## config.mk

```make
export PLATFORM = asap7
export DESIGN_NAME = seg_disp_arbiter
export DESIGN_NICKNAME = d
export VERILOG_FILES = /design/src/rtl/seg_disp_arbiter.sv
export SDC_FILE = /design/constraint.sdc
export NUM_CORES = 1
export LEC_CHECK = 0
export ABC_CLOCK_PERIOD_IN_PS = 280
export BUFFER_PORTS_ARGS = -buffer_cell BUFx3_ASAP7_75t_R
export CAP_MARGIN = 20
export CORE_ASPECT_RATIO = 1.5
export CORE_UTILIZATION = 47
export CORNER = BC
export CTS_CLUSTER_DIAMETER = 8
export DETAILED_ROUTE_END_ITERATION = 12
export PLACE_DENSITY = 0.78
export REMOVE_ABC_BUFFERS = 1
export SETUP_SLACK_MARGIN = 30.0
export SLEW_MARGIN = 0
export SYNTH_ARGS = -nofsm -noshare
export SYNTH_HDL_FRONTEND = slang
export SYNTH_SLANG_ARGS = --single-unit
```

## constraint.sdc

```tcl
# times in ps, capacitances in fF
create_clock -name clk -period 280 [get_ports clk]
set_clock_uncertainty 20 [all_clocks]
set_input_delay 42 -clock clk [delete_from_list [all_inputs] [get_ports clk]]
set_output_delay 42 -clock clk [all_outputs]
set_load 5 [all_outputs]
```

## src/rtl/seg_disp_arbiter.sv

```systemverilog
// rtl/seg_disp_arbiter.sv - round-robin owner arbiter for a shared 8-digit segment display
// Optional blank gap between owners: define SEG_ARB_BLANK_EN.
module seg_disp_arbiter #(
    parameter int HOLD_CYC  = 1024,
    parameter int BLANK_CYC = 16
) (
    input  logic        clk,
    input  logic        rst,
    input  logic [2:0]  req,
    input  logic [63:0] data0,
    input  logic [63:0] data1,
    input  logic [63:0] data2,
    output logic [2:0]  gnt,
    output logic [63:0] disp_data,
    output logic        busy
);

`ifdef SEG_ARB_BLANK_EN
    typedef enum logic [1:0] {S_IDLE, S_HOLD, S_BLANK} state_t;
    localparam logic [7:0] BLANK_MAX = 8'(BLANK_CYC - 1);
    logic [7:0] blank_q, blank_d;
`else
    typedef enum logic [1:0] {S_IDLE, S_HOLD} state_t;
`endif

    localparam logic [23:0] HOLD_MAX = 24'(HOLD_CYC - 1);

    state_t      state_q, state_d;
    logic [2:0]  gnt_q, gnt_d;
    logic [63:0] disp_q, disp_d;
    logic [23:0] hold_q, hold_d;
    logic [1:0]  last_q, last_d;
    logic        busy_q;

    logic        do_grant;
    logic [2:0]  grant_mask;
    logic [1:0]  winner;
    logic [2:0]  others;
    logic        owner_req;
    logic        expired;

    // Search order starts just after the previous owner, which is therefore tried last.
    function automatic logic [1:0] rr_pick(input logic [2:0] r, input logic [1:0] last);
        logic [1:0] p0, p1, p2;
        case (last)
            2'd0:    begin p0 = 2'd1; p1 = 2'd2; p2 = 2'd0; end
            2'd1:    begin p0 = 2'd2; p1 = 2'd0; p2 = 2'd1; end
            default: begin p0 = 2'd0; p1 = 2'd1; p2 = 2'd2; end
        endcase
        if (r[p0])      return p0;
        else if (r[p1]) return p1;
        else            return p2;
    endfunction

    function automatic logic [63:0] data_of(input logic [1:0] idx);
        case (idx)
            2'd0:    return data0;
            2'd1:    return data1;
            default: return data2;
        endcase
    endfunction

    assign owner_req = req[last_q];
    assign others    = req & ~(3'b001 << last_q);
    assign expired   = (hold_q == HOLD_MAX);
    assign winner    = rr_pick(grant_mask, last_q);

    always_comb begin
        state_d    = state_q;
        gnt_d      = gnt_q;
        disp_d     = disp_q;
        hold_d     = hold_q;
        last_d     = last_q;
        do_grant   = 1'b0;
        grant_mask = req;
`ifdef SEG_ARB_BLANK_EN
        blank_d    = blank_q;
`endif
        case (state_q)
            S_IDLE: begin
                do_grant = |req;
            end
            S_HOLD: begin
                if (!expired) hold_d = hold_q + 24'd1;
                if (owner_req) disp_d = data_of(last_q);
                if (expired && (|others)) begin
`ifdef SEG_ARB_BLANK_EN
                    state_d = S_BLANK;
                    gnt_d   = 3'b000;
                    disp_d  = 64'd0;
                    blank_d = 8'd0;
`else
                    do_grant   = 1'b1;
                    grant_mask = others;
`endif
                end else if (expired && !owner_req) begin
                    state_d = S_IDLE;
                    gnt_d   = 3'b000;
                end
            end
`ifdef SEG_ARB_BLANK_EN
            S_BLANK: begin
                if (blank_q == BLANK_MAX) begin
                    if (|req) do_grant = 1'b1;
                    else      state_d  = S_IDLE;
                end else begin
                    blank_d = blank_q + 8'd1;
                end
            end
`endif
            default: begin
                state_d = S_IDLE;
                gnt_d   = 3'b000;
            end
        endcase

        if (do_grant) begin
            state_d = S_HOLD;
            gnt_d   = 3'b001 << winner;
            disp_d  = data_of(winner);
            hold_d  = 24'd0;
            last_d  = winner;
        end
    end

    always_ff @(posedge clk or negedge rst) begin
        if (!rst) begin
            state_q <= S_IDLE;
            gnt_q   <= 3'b000;
            disp_q  <= 64'd0;
            hold_q  <= 24'd0;
            last_q  <= 2'd2;
            busy_q  <= 1'b0;
`ifdef SEG_ARB_BLANK_EN
            blank_q <= 8'd0;
`endif
        end else begin
            state_q <= state_d;
            gnt_q   <= gnt_d;
            disp_q  <= disp_d;
            hold_q  <= hold_d;
            last_q  <= last_d;
            busy_q  <= (state_d != S_IDLE);
`ifdef SEG_ARB_BLANK_EN
            blank_q <= blank_d;
`endif
        end
    end

    assign gnt       = gnt_q;
    assign disp_data = disp_q;
    assign busy      = busy_q;

endmodule

```

Word level (Yosys, flattened, before mapping)
Cells that the tools add are included.

storage, ports and cells
  bits in registers = 96
  input port bits = 197
  output and inout port bits = 68
  word-level logic and storage cells = 67

operators by class
  add/sub/neg operators = 1
  magnitude comparators = 3
  equal/unequal tests = 8
  shifts and indexed selects = 2
  muxes and demuxes = 31
  bitwise logic cells = 2
  reduce and logical (&&, ||, !) cells = 14

operators by type and width
  operator                                                                 count
  64-bit one-hot mux with 2 select lines                                   2
  64-bit 2-to-1 mux                                                        3
  24-bit 2-to-1 mux                                                        3
  24-bit by 1-bit adder with 24-bit output, second input constant          1
  24-bit by 10-bit equality test with 1-bit output, second input constant  1
  2-bit one-hot mux with 2 select lines                                    4
  3-bit 2-to-1 mux                                                         5
  2-bit 2-to-1 mux                                                         5
  2-bit by 3-bit < comparator with 1-bit output, second input constant     3
  1-bit binary-select mux with 2-bit select                                3
  2-bit by 1-bit equality test with 1-bit output, second input constant    3
  2-bit zero test                                                          3
  3-bit != test, second input constant                                     2
  3-bit one-hot mux with 2 select lines                                    1
  2-bit nonzero test                                                       3
  3-bit OR reduction                                                       2
  1-bit by 2-bit left shift with 3-bit output, first input constant        2
  1-bit 2-to-1 mux                                                         4
  2-bit != test, second input constant                                     2
  2-bit AND reduction                                                      2
  3-bit AND                                                                1
  3-bit NOT                                                                1
  3-bit AND reduction                                                      1
  1-bit logical AND                                                        2
  2 further kinds                                                          2

Depth between registers and ports, before layout
Gate-level depths: netlist of run 1.

  depth in word-level cells = 14
  mapped depth = 10

Least setup slack after synthesis of run 1
OpenSTA, ideal clock, no wires.

  path type = reg2reg
  from = register hold_q[1]
  to = register hold_q[23]
  setup time = 14.6 ps
  arrival = 257.0 ps
  setup slack = -11.6 ps
  stages on the path, launching flop included = 8
  path buffers = 0
  clock period less this slack = 291.6 ps
  path through = DFFASRHQNx1 -> OR4x2 -> OR5x1 -> OR4x2 -> OR3x2 -> OR3x1 -> XOR2x2 -> AND2x4

between the ends
  longest elaborated chain between the ends = 6
  elaborated cells between the ends (all ways) = 11
  those cells by class = add/sub (1); eq/ne (2); mux (5); reduce/logical (3)

ends and longest elaborated chain
  what                                                                              line  source
  start, declared                                                                   31    logic [23:0] hold_q, hold_d;
  start signal, assigned                                                            141   hold_q <= hold_d;
  branches (longest 6 deep; another with 24-bit by 1-bit adder with 24-bit output)  n/a

Several ways; the timed one is not identified. The select of a mux whose other input is x is not followed.
A chain may end at the register's enable or synchronous reset.

Final worst setup path of run 1
  from = register hold_q[5]
  to = register hold_q[23]

The elaborated chain is that of the path after synthesis.

==> flow_summary.html, run 1 <==
<table>
<tr><th>Metric</th><th>Value</th></tr>
<tr><th colspan="2">Status</th></tr>
<tr><td>Run status</td><td>completed</td></tr>
<tr><th colspan="2">Floorplanning</th></tr>
<tr><td>Starting Density</td><td>48.07%</td></tr>
<tr><td>Vertical die dimension</td><td>19.32 um</td></tr>
<tr><td>I/O pin count</td><td>265</td></tr>
<tr><td>Number of rows created at floorplan</td><td>63</td></tr>
<tr><td>Core Footprint</td><td>195.6 um^2</td></tr>
<tr><td>Overall die width</td><td>13.55 um</td></tr>
<tr><td>Total die area</td><td>261.8 um^2</td></tr>
<tr><th colspan="2">Critical path</th></tr>
<tr><td>Worst endpoint data arrival time</td><td>292 ps</td></tr>
<tr><td>Count of buffer and inverter cells on the critical path</td><td>0</td></tr>
<tr><td>CP Cell Sequence</td><td>OR4x2 -&gt; OR5x1 -&gt; OR4x2 -&gt; OR3x2 -&gt; OR3x1 -&gt; XOR2x2 -&gt; AND2x4</td></tr>
<tr><td>Delay of the slowest cell on the worst path</td><td>46 ps</td></tr>
<tr><td>Crit path launch type</td><td>flip-flop</td></tr>
<tr><td>Gate family responsible for the most delay along the worst path</td><td>simple AND/OR/NAND/NOR gates</td></tr>
<tr><td>Critical-path maximum fanout</td><td>4</td></tr>
<tr><td>CP dominant cell by count</td><td>OR4x2_ASAP7_75t_R</td></tr>
<tr><td>Worst setup path category</td><td>reg2reg</td></tr>
<tr><td>CP Capture Type</td><td>flip-flop</td></tr>
<tr><td>Slowest library cell on the worst path</td><td>DFFASRHQNx1_ASAP7_75t_R</td></tr>
<tr><td>Data required time of the worst path</td><td>297 ps</td></tr>
<tr><th colspan="2">Routing</th></tr>
<tr><td>Via count</td><td>9768</td></tr>
<tr><td>Final wirelength</td><td>3078 um</td></tr>
<tr><td>DRC marker count from the first detailed-route iteration</td><td>235</td></tr>
<tr><td>WL per Instance</td><td>2.181 um</td></tr>
<tr><td>Post-DR vias/cell</td><td>6.923</td></tr>
<tr><td>DRT Pass-1 Iters</td><td>4</td></tr>
<tr><td>Post-route ant nets</td><td>0</td></tr>
<tr><td># DRC</td><td>0</td></tr>
<tr><th colspan="2">Logic synthesis</th></tr>
<tr><td>Fraction of the yosys area taken by sequential cells</td><td>37.89%</td></tr>
<tr><td>Library cell with the highest instance count after synthesis</td><td>INVx1_ASAP7_75t_R</td></tr>
<tr><td>Synth warnings</td><td>1</td></tr>
<tr><td>Seq cells post-synth</td><td>94</td></tr>
<tr><td>Synth top cells by count</td><td>INVx1_ASAP7_75t_R (113), DFFASRHQNx1_ASAP7_75t_R (94), NAND2x1_ASAP7_75t_R (75)</td></tr>
<tr><td>Library cell occupying the most area in the post-synthesis netlist</td><td>DFFASRHQNx1_ASAP7_75t_R</td></tr>
<tr><td>Count of different cell masters after synthesis</td><td>35</td></tr>
<tr><td>Area fraction of the dominant cell type after synthesis</td><td>37.89%</td></tr>
<tr><td>Cell types with the largest area share after synthesis</td><td>DFFASRHQNx1_ASAP7_75t_R (38%), NAND2x1_ASAP7_75t_R (7.0%), INVx1_ASAP7_75t_R (5.3%)</td></tr>
<tr><td>Async S/R FF share, synth</td><td>100.0%</td></tr>
<tr><td>Mean area per synthesized cell</td><td>0.1304 um^2</td></tr>
<tr><td>Main synth FF type</td><td>DFFASRHQNx1_ASAP7_75t_R</td></tr>
<tr><td>Synthesized instance count</td><td>721</td></tr>
<tr><td>Cell Area, Synth</td><td>94.04 um^2</td></tr>
<tr><th colspan="2">Cells and area</th></tr>
<tr><td>Area used by sequential logic in the layout</td><td>35.63 um^2</td></tr>
<tr><td>Antenna fix cells</td><td>0</td></tr>
<tr><td>Number of nets in the layout</td><td>1477</td></tr>
<tr><td>Area of the multi-input gates</td><td>49.57 um^2</td></tr>
<tr><td>Area grow syn2layout</td><td>53.07%</td></tr>
<tr><td>Post-route core utilization</td><td>73.57%</td></tr>
<tr><td>Share of final-layout standard cells stronger than drive strength 1</td><td>56.34%</td></tr>
<tr><td>Filler Cell Count</td><td>962</td></tr>
<tr><th colspan="2">STA</th></tr>
<tr><td>Count of pins over their slew limit</td><td>0</td></tr>
<tr><td>Slew at the pin closest to its max-slew limit</td><td>88.43 ps</td></tr>
<tr><td>Setup repair after global routing missed its margin</td><td>yes</td></tr>
<tr><td>Final hold viol count</td><td>0</td></tr>
<tr><td>Fin worst setup slack</td><td>4.964 ps</td></tr>
<tr><td>Smallest hold slack</td><td>2.609 ps</td></tr>
<tr><td>Max-slew headroom at the worst pin</td><td>72.37%</td></tr>
<tr><td>Post-route minimum period</td><td>275.0 ps</td></tr>
<tr><td>Final setup TNS</td><td>0 ps</td></tr>
<tr><td>FMAX</td><td>3636 MHz</td></tr>
<tr><td>Post-route clock period utilization</td><td>98.23%</td></tr>
<tr><td>Final Setup Violations</td><td>0</td></tr>
<tr><th colspan="2">Placed design</th></tr>
<tr><td>Gp weighted congestion</td><td>0.5765</td></tr>
<tr><td># port buffers</td><td>264</td></tr>
<tr><td>Placement Setup Slack</td><td>0.5880 ps</td></tr>
<tr><td>Half-perimeter wire length after placement</td><td>1996 um</td></tr>
<tr><th colspan="2">Clocking</th></tr>
<tr><td>CTS Root Buffer Type</td><td>BUFx4_ASAP7_75t_R</td></tr>
<tr><td>Inserted Clock Buffers</td><td>9</td></tr>
<tr><td>CTS H-Tree Depth</td><td>3</td></tr>
<tr><td>Clock Path Buffers</td><td>2</td></tr>
<tr><td>CTS tree</td><td>built</td></tr>
<tr><td>Number of clock sinks</td><td>94</td></tr>
<tr><td>Worst-Skew Late Latency</td><td>49 ps</td></tr>
<tr><td>Clock slew at the register clock pins of the worst setup and hold paths</td><td>21 ps</td></tr>
<tr><th colspan="2">Min path</th></tr>
<tr><td>Min-Delay Path Class</td><td>in2reg</td></tr>
<tr><th colspan="2">Pwr</th></tr>
<tr><td>Peak VDD IR</td><td>0.003772 V</td></tr>
<tr><td>Total power density per cell area</td><td>8276 nW/um^2</td></tr>
<tr><td>Power, Total</td><td>1.191 mW</td></tr>
<tr><td>Static Leak</td><td>88.01 nW</td></tr>
<tr><th colspan="2">Global routing</th></tr>
<tr><td>Via count of the first global-routing pass</td><td>8922</td></tr>
<tr><td>Pin count of the biggest net entering global routing</td><td>54</td></tr>
<tr><td>First-pass GRT wire length</td><td>4521 um</td></tr>
<tr><td>GRT Total Usage</td><td>13.68%</td></tr>
<tr><td>Remaining global-route overflow</td><td>0</td></tr>
<tr><th colspan="2">Flow run</th></tr>
<tr><td>Max-cap check violation count</td><td>0</td></tr>
</table>
cells by family (layout without fill, tap and decap cells):
kind of cell / Yosys count / count (layout) / share of synthesized area, %
AO/OA/AOI/OAI: 236 / 236 / 30.71
XOR/XNOR: 6 / 6 / 1.023
buffers and inverters: 170 / 641 / 9.736
flip-flops: 94 / 94 / 37.89
other: 1 / 94 / 0.04651
AND/OR/NAND/NOR: 214 / 214 / 20.59
what timing repair did:
item / 4_1_cts / 5_1_grt
hold endpoints to repair: 97 / 16
cloned: 7 / 3
setup buffers: 16 / 11
pin swaps: 19 / 22
gates resized for setup: 23 / 14
hold buffers: 128 / 26
setup endpoints to repair: 70 / 69
worst min-delay path: cells and delay by family:
kind	cells	cell delay (ps)
buffers and inverters	1	10
AOI/OAI and AO/OA	2	35
final timing paths:
path	startpoint	endpoint	slack [ps]	cells past startpoint
min in group asynchronous	rst	disp_data[61]	11	4
max in group asynchronous	rst	disp_data[3]	164	5
setup / recovery	hold_q[5]	hold_q[23]	5	7
hold reg to reg	gnt[0]	gnt[0]	18	1
setup reg to reg	hold_q[5]	hold_q[23]	5	7
hold / removal	data2[16]	disp_data[16]	3	3
routing by layer:
| layer | vias to the layer above | global-route usage (%) | wire [um] |
|---|---|---|---|
| M2 | 5069 | 28.00 | 882 |
| M4 | 148 | 4.825 | 471 |
| M7 | - | 0 | 0 |
| M5 | 0 | 5.340 | 152 |
| M3 | 966 | 28.76 | 1570 |
| M1 | 3585 | - | - |
| M6 | 0 | 0 | 0 |
sequential cells by signal, summed over array words and instances (netlist names):
| name | flops |
|---|---|
| hold_q | 24 |
| disp_data | 64 |
| gnt | 3 |
| state_q | 1 |
| last_q | 2 |
cells in the final DEF, fill, tap and decap left out, types with 3 or more instances in the layout:
cell type                  n
AND2x2_ASAP7_75t_R        36
AND2x4_ASAP7_75t_R         3
AND3x1_ASAP7_75t_R        20
AND4x1_ASAP7_75t_R         5
AO21x1_ASAP7_75t_R        29
AO21x2_ASAP7_75t_R         3
AO221x1_ASAP7_75t_R       20
AO222x2_ASAP7_75t_R       26
AO22x1_ASAP7_75t_R        33
AO31x2_ASAP7_75t_R         3
AO32x1_ASAP7_75t_R        31
AOI21x1_ASAP7_75t_R        4
BUFx12f_ASAP7_75t_R        3
BUFx2_ASAP7_75t_R        156
BUFx3_ASAP7_75t_R        330
BUFx4_ASAP7_75t_R         10
BUFx6f_ASAP7_75t_R        18
DFFASRHQNx1_ASAP7_75t_R   94
INVx1_ASAP7_75t_R        112
NAND2x1_ASAP7_75t_R       75
OA211x2_ASAP7_75t_R       29
OA21x2_ASAP7_75t_R        47
OAI21x1_ASAP7_75t_R        9
OR2x2_ASAP7_75t_R         33
OR3x1_ASAP7_75t_R         26
OR4x2_ASAP7_75t_R          3
TIEHIx1_ASAP7_75t_R       94
XOR2x2_ASAP7_75t_R         6
layout make-up:
class                   count  area share [%]
clock inverters             4          0.2330
inverters                 114           3.484
repair buffers            511           30.64
tie cells                  94           2.856
flip-flops and latches     94           24.75
well taps                 126           2.552
clock buffers              12           1.043
multi-input cells         456           34.44
power by group:
part           internal [mW]  leakage, nW  switching (mW)
Combinational          0.239         75.7           0.196
Clock                  0.142         1.46           0.179
Sequential             0.416         10.9          0.0191
per-stage QoR:
step	area [um^2]	cells
final	143.9	1411
after global routing	143.9	1411
after CTS	140.2	1371
after detailed placement	126.2	1204
after global placement	126.2	1204
after floorplan	93.95	758
Power figures use the tool's default switching activity.
==> run 2: changes to the inputs <==
CORE_UTILIZATION = 40   (was 47)
PLACE_DENSITY = 0.69   (was 0.78)
==> run 2 against run 1 <==
Compared with the run above:
- clock power fell by 7.5%
- critical path type unchanged
- sequential cell count did not move
- core utilization fell by 10 points
==> flow_summary.html, run 2 (synthesis gave the netlist of run 1 again) <==
<table>
<tr><th>Metric</th><th>Value</th></tr>
<tr><th colspan="2">Status</th></tr>
<tr><td>Run status</td><td>completed</td></tr>
<tr><th colspan="2">STA</th></tr>
<tr><td>FMAX</td><td>3594 MHz</td></tr>
<tr><td>Post-route clock period utilization</td><td>99.37%</td></tr>
<tr><td>Slew at the pin closest to its max-slew limit</td><td>131.7 ps</td></tr>
<tr><td>Fin worst setup slack</td><td>1.763 ps</td></tr>
<tr><td>Setup repair after global routing missed its margin</td><td>yes</td></tr>
<tr><td>Count of pins over their slew limit</td><td>0</td></tr>
<tr><td>Final setup TNS</td><td>0 ps</td></tr>
<tr><td>Final hold viol count</td><td>0</td></tr>
<tr><td>Final Setup Violations</td><td>0</td></tr>
<tr><td>Max-slew headroom at the worst pin</td><td>58.86%</td></tr>
<tr><td>Post-route minimum period</td><td>278.2 ps</td></tr>
<tr><th colspan="2">Min path</th></tr>
<tr><td>Launch instance of the worst min-delay path</td><td>data0[41]</td></tr>
<tr><td>Hold path endpoint</td><td>disp_data[41]</td></tr>
<tr><td>Min-Delay Path Class</td><td>in2reg</td></tr>
<tr><td>Hold Path Stages</td><td>3</td></tr>
<tr><th colspan="2">Critical path</th></tr>
<tr><td>Delay of the slowest cell on the worst path</td><td>45 ps</td></tr>
<tr><td>Critical R2R Launch</td><td>hold_q[5]</td></tr>
<tr><td>CP Capture Type</td><td>flip-flop</td></tr>
<tr><td>Data required time of the worst path</td><td>297 ps</td></tr>
<tr><td>Slowest library cell on the worst path</td><td>DFFASRHQNx1_ASAP7_75t_R</td></tr>
<tr><td>Worst endpoint data arrival time</td><td>295 ps</td></tr>
<tr><td>Critical register-to-register path endpoint</td><td>hold_q[23]</td></tr>
<tr><td>Worst setup path category</td><td>reg2reg</td></tr>
<tr><td>CP Cell Sequence</td><td>OR4x2 -&gt; OR5x1 -&gt; OR4x2 -&gt; OR3x2 -&gt; OR3x1 -&gt; XOR2x2 -&gt; AND2x4</td></tr>
<tr><td>CP dominant cell by count</td><td>OR4x2_ASAP7_75t_R</td></tr>
<tr><td>Crit path launch type</td><td>flip-flop</td></tr>
<tr><td>Register-to-register path setup slack</td><td>2 ps</td></tr>
<tr><td>Number of cells traversed by the worst register-to-register path</td><td>7</td></tr>
<tr><td>Critical-path maximum fanout</td><td>4</td></tr>
<tr><th colspan="2">Cells and area</th></tr>
<tr><td>Area used by sequential logic in the layout</td><td>35.63 um^2</td></tr>
<tr><td>Post-route core utilization</td><td>63.39%</td></tr>
<tr><td>Number of nets in the layout</td><td>1498</td></tr>
<tr><td>Area of the multi-input gates</td><td>50.01 um^2</td></tr>
<tr><td>Share of final-layout standard cells stronger than drive strength 1</td><td>57.50%</td></tr>
<tr><td>Filler Cell Count</td><td>1198</td></tr>
<tr><td>Area grow syn2layout</td><td>56.64%</td></tr>
<tr><td>Antenna fix cells</td><td>0</td></tr>
<tr><td>Most used cells in the layout excluding fill and tap cells</td><td>BUFx3_ASAP7_75t_R (326), BUFx2_ASAP7_75t_R (170), INVx1_ASAP7_75t_R (111)</td></tr>
<tr><td>Leading cell type in the layout, fill and taps excluded</td><td>BUFx3_ASAP7_75t_R</td></tr>
<tr><td>Largest register FFs</td><td>64</td></tr>
<tr><th colspan="2">Clocking</th></tr>
<tr><td>Worst-Skew Late Latency</td><td>50 ps</td></tr>
<tr><td>CTS H-Tree Depth</td><td>3</td></tr>
<tr><td>Clock slew at the register clock pins of the worst setup and hold paths</td><td>22 ps</td></tr>
<tr><td>CTS Root Buffer Type</td><td>BUFx4_ASAP7_75t_R</td></tr>
<tr><td>Number of clock sinks</td><td>94</td></tr>
<tr><td>CTS tree</td><td>built</td></tr>
<tr><td>Clock Path Buffers</td><td>2</td></tr>
<tr><td>Inserted Clock Buffers</td><td>9</td></tr>
<tr><th colspan="2">Pwr</th></tr>
<tr><td>Static Leak</td><td>91.64 nW</td></tr>
<tr><td>Total power density per cell area</td><td>7979 nW/um^2</td></tr>
<tr><td>Power, Total</td><td>1.175 mW</td></tr>
<tr><td>Peak VDD IR</td><td>0.002693 V</td></tr>
<tr><th colspan="2">Global routing</th></tr>
<tr><td>GRT Total Usage</td><td>11.60%</td></tr>
<tr><td>Remaining global-route overflow</td><td>0</td></tr>
<tr><td>Pin count of the biggest net entering global routing</td><td>56</td></tr>
<tr><td>First-pass GRT wire length</td><td>4440 um</td></tr>
<tr><td>Via count of the first global-routing pass</td><td>8839</td></tr>
<tr><th colspan="2">Floorplanning</th></tr>
<tr><td>Total die area</td><td>301.7 um^2</td></tr>
<tr><td>Starting Density</td><td>40.47%</td></tr>
<tr><td>Core Footprint</td><td>232.4 um^2</td></tr>
<tr><td>Number of rows created at floorplan</td><td>69</td></tr>
<tr><td>Vertical die dimension</td><td>20.78 um</td></tr>
<tr><td>I/O pin count</td><td>265</td></tr>
<tr><td>Overall die width</td><td>14.52 um</td></tr>
<tr><th colspan="2">Placed design</th></tr>
<tr><td>Gp weighted congestion</td><td>0.5916</td></tr>
<tr><td>Half-perimeter wire length after placement</td><td>2017 um</td></tr>
<tr><td># port buffers</td><td>264</td></tr>
<tr><td>Placement Setup Slack</td><td>-4.098 ps</td></tr>
<tr><th colspan="2">Routing</th></tr>
<tr><td>Via count</td><td>9725</td></tr>
<tr><td>WL per Instance</td><td>2.099 um</td></tr>
<tr><td>Post-DR vias/cell</td><td>6.735</td></tr>
<tr><td>DRC marker count from the first detailed-route iteration</td><td>346</td></tr>
<tr><td>Final wirelength</td><td>3031 um</td></tr>
<tr><td>DRT Pass-1 Iters</td><td>4</td></tr>
<tr><td># DRC</td><td>0</td></tr>
<tr><td>Post-route ant nets</td><td>0</td></tr>
<tr><th colspan="2">Flow run</th></tr>
<tr><td>Max-cap check violation count</td><td>0</td></tr>
</table>
run 2: changes by cell type in the layout (fill, tap and decap cells not counted), sizes merged:
cell	previous run	this run
BUF	523	543
INV	118	119
run 2: stage by stage:
stage | hold WS, ps | std cells | instance area (um^2)
after floorplan | -3.792 | 758 | 93.95
after global placement | 17.94 | 1216 | 126.6
after detailed placement | 18.28 | 1216 | 126.6
after CTS | 0.06424 | 1394 | 141.5
after global routing | 0.03848 | 1444 | 147.3
final | 2.714 | 1444 | 147.3
run 2: per-layer routing:
layer | wire (um) | GRT usage (%)
M6 | 0 | 0
M5 | 189 | 5.415
M4 | 426 | 4.352
M7 | 0 | 0
M2 | 931 | 23.30
M3 | 1484 | 23.74
run 2: what timing repair did:
action,4_1_cts,5_1_grt
endpoints found under the setup margin,69,73
endpoints found under the hold margin,94,18
resized for setup,37,27
cloned,4,4
pin swaps,10,25
hold buffers,146,24
setup buffers,12,22
run 2: report_power, final:
group	internal, mW	switching [mW]
Combinational	0.246	0.197
Sequential	0.416	0.0186
Clock	0.119	0.178
run 2: critical path: cells and delay by family (launching register included):
family	cells	cell delay [ps]
simple gates	6	172
xor+xnor	1	26
flops	1	45
run 2: area by class of cell:
type | count | share of cell area, %
Multi-Input combinational cell | 456 | 33.95
Clock buffer | 11 | 0.8611
Timing Repair Buffer | 532 | 31.78
Tap cell | 138 | 2.732
Tie cell | 94 | 2.791
Inverter | 114 | 3.425
Sequential cell | 94 | 24.19
Clock inverter | 5 | 0.2672
run 2: worst max path at each step:
stage / start / end / slack (ps) / cells after the start
2_1_floorplan: last_q[0] / disp_data[55] / -267 / 7
3_3_place_gp: hold_q[11] / hold_q[23] / -2 / 7
3_5_place_dp: hold_q[11] / hold_q[23] / -4 / 7
4_1_cts: hold_q[7] / hold_q[23] / 5 / 7
5_1_grt: hold_q[5] / hold_q[23] / -0.2 / 7
6_report: hold_q[5] / hold_q[23] / 2 / 7
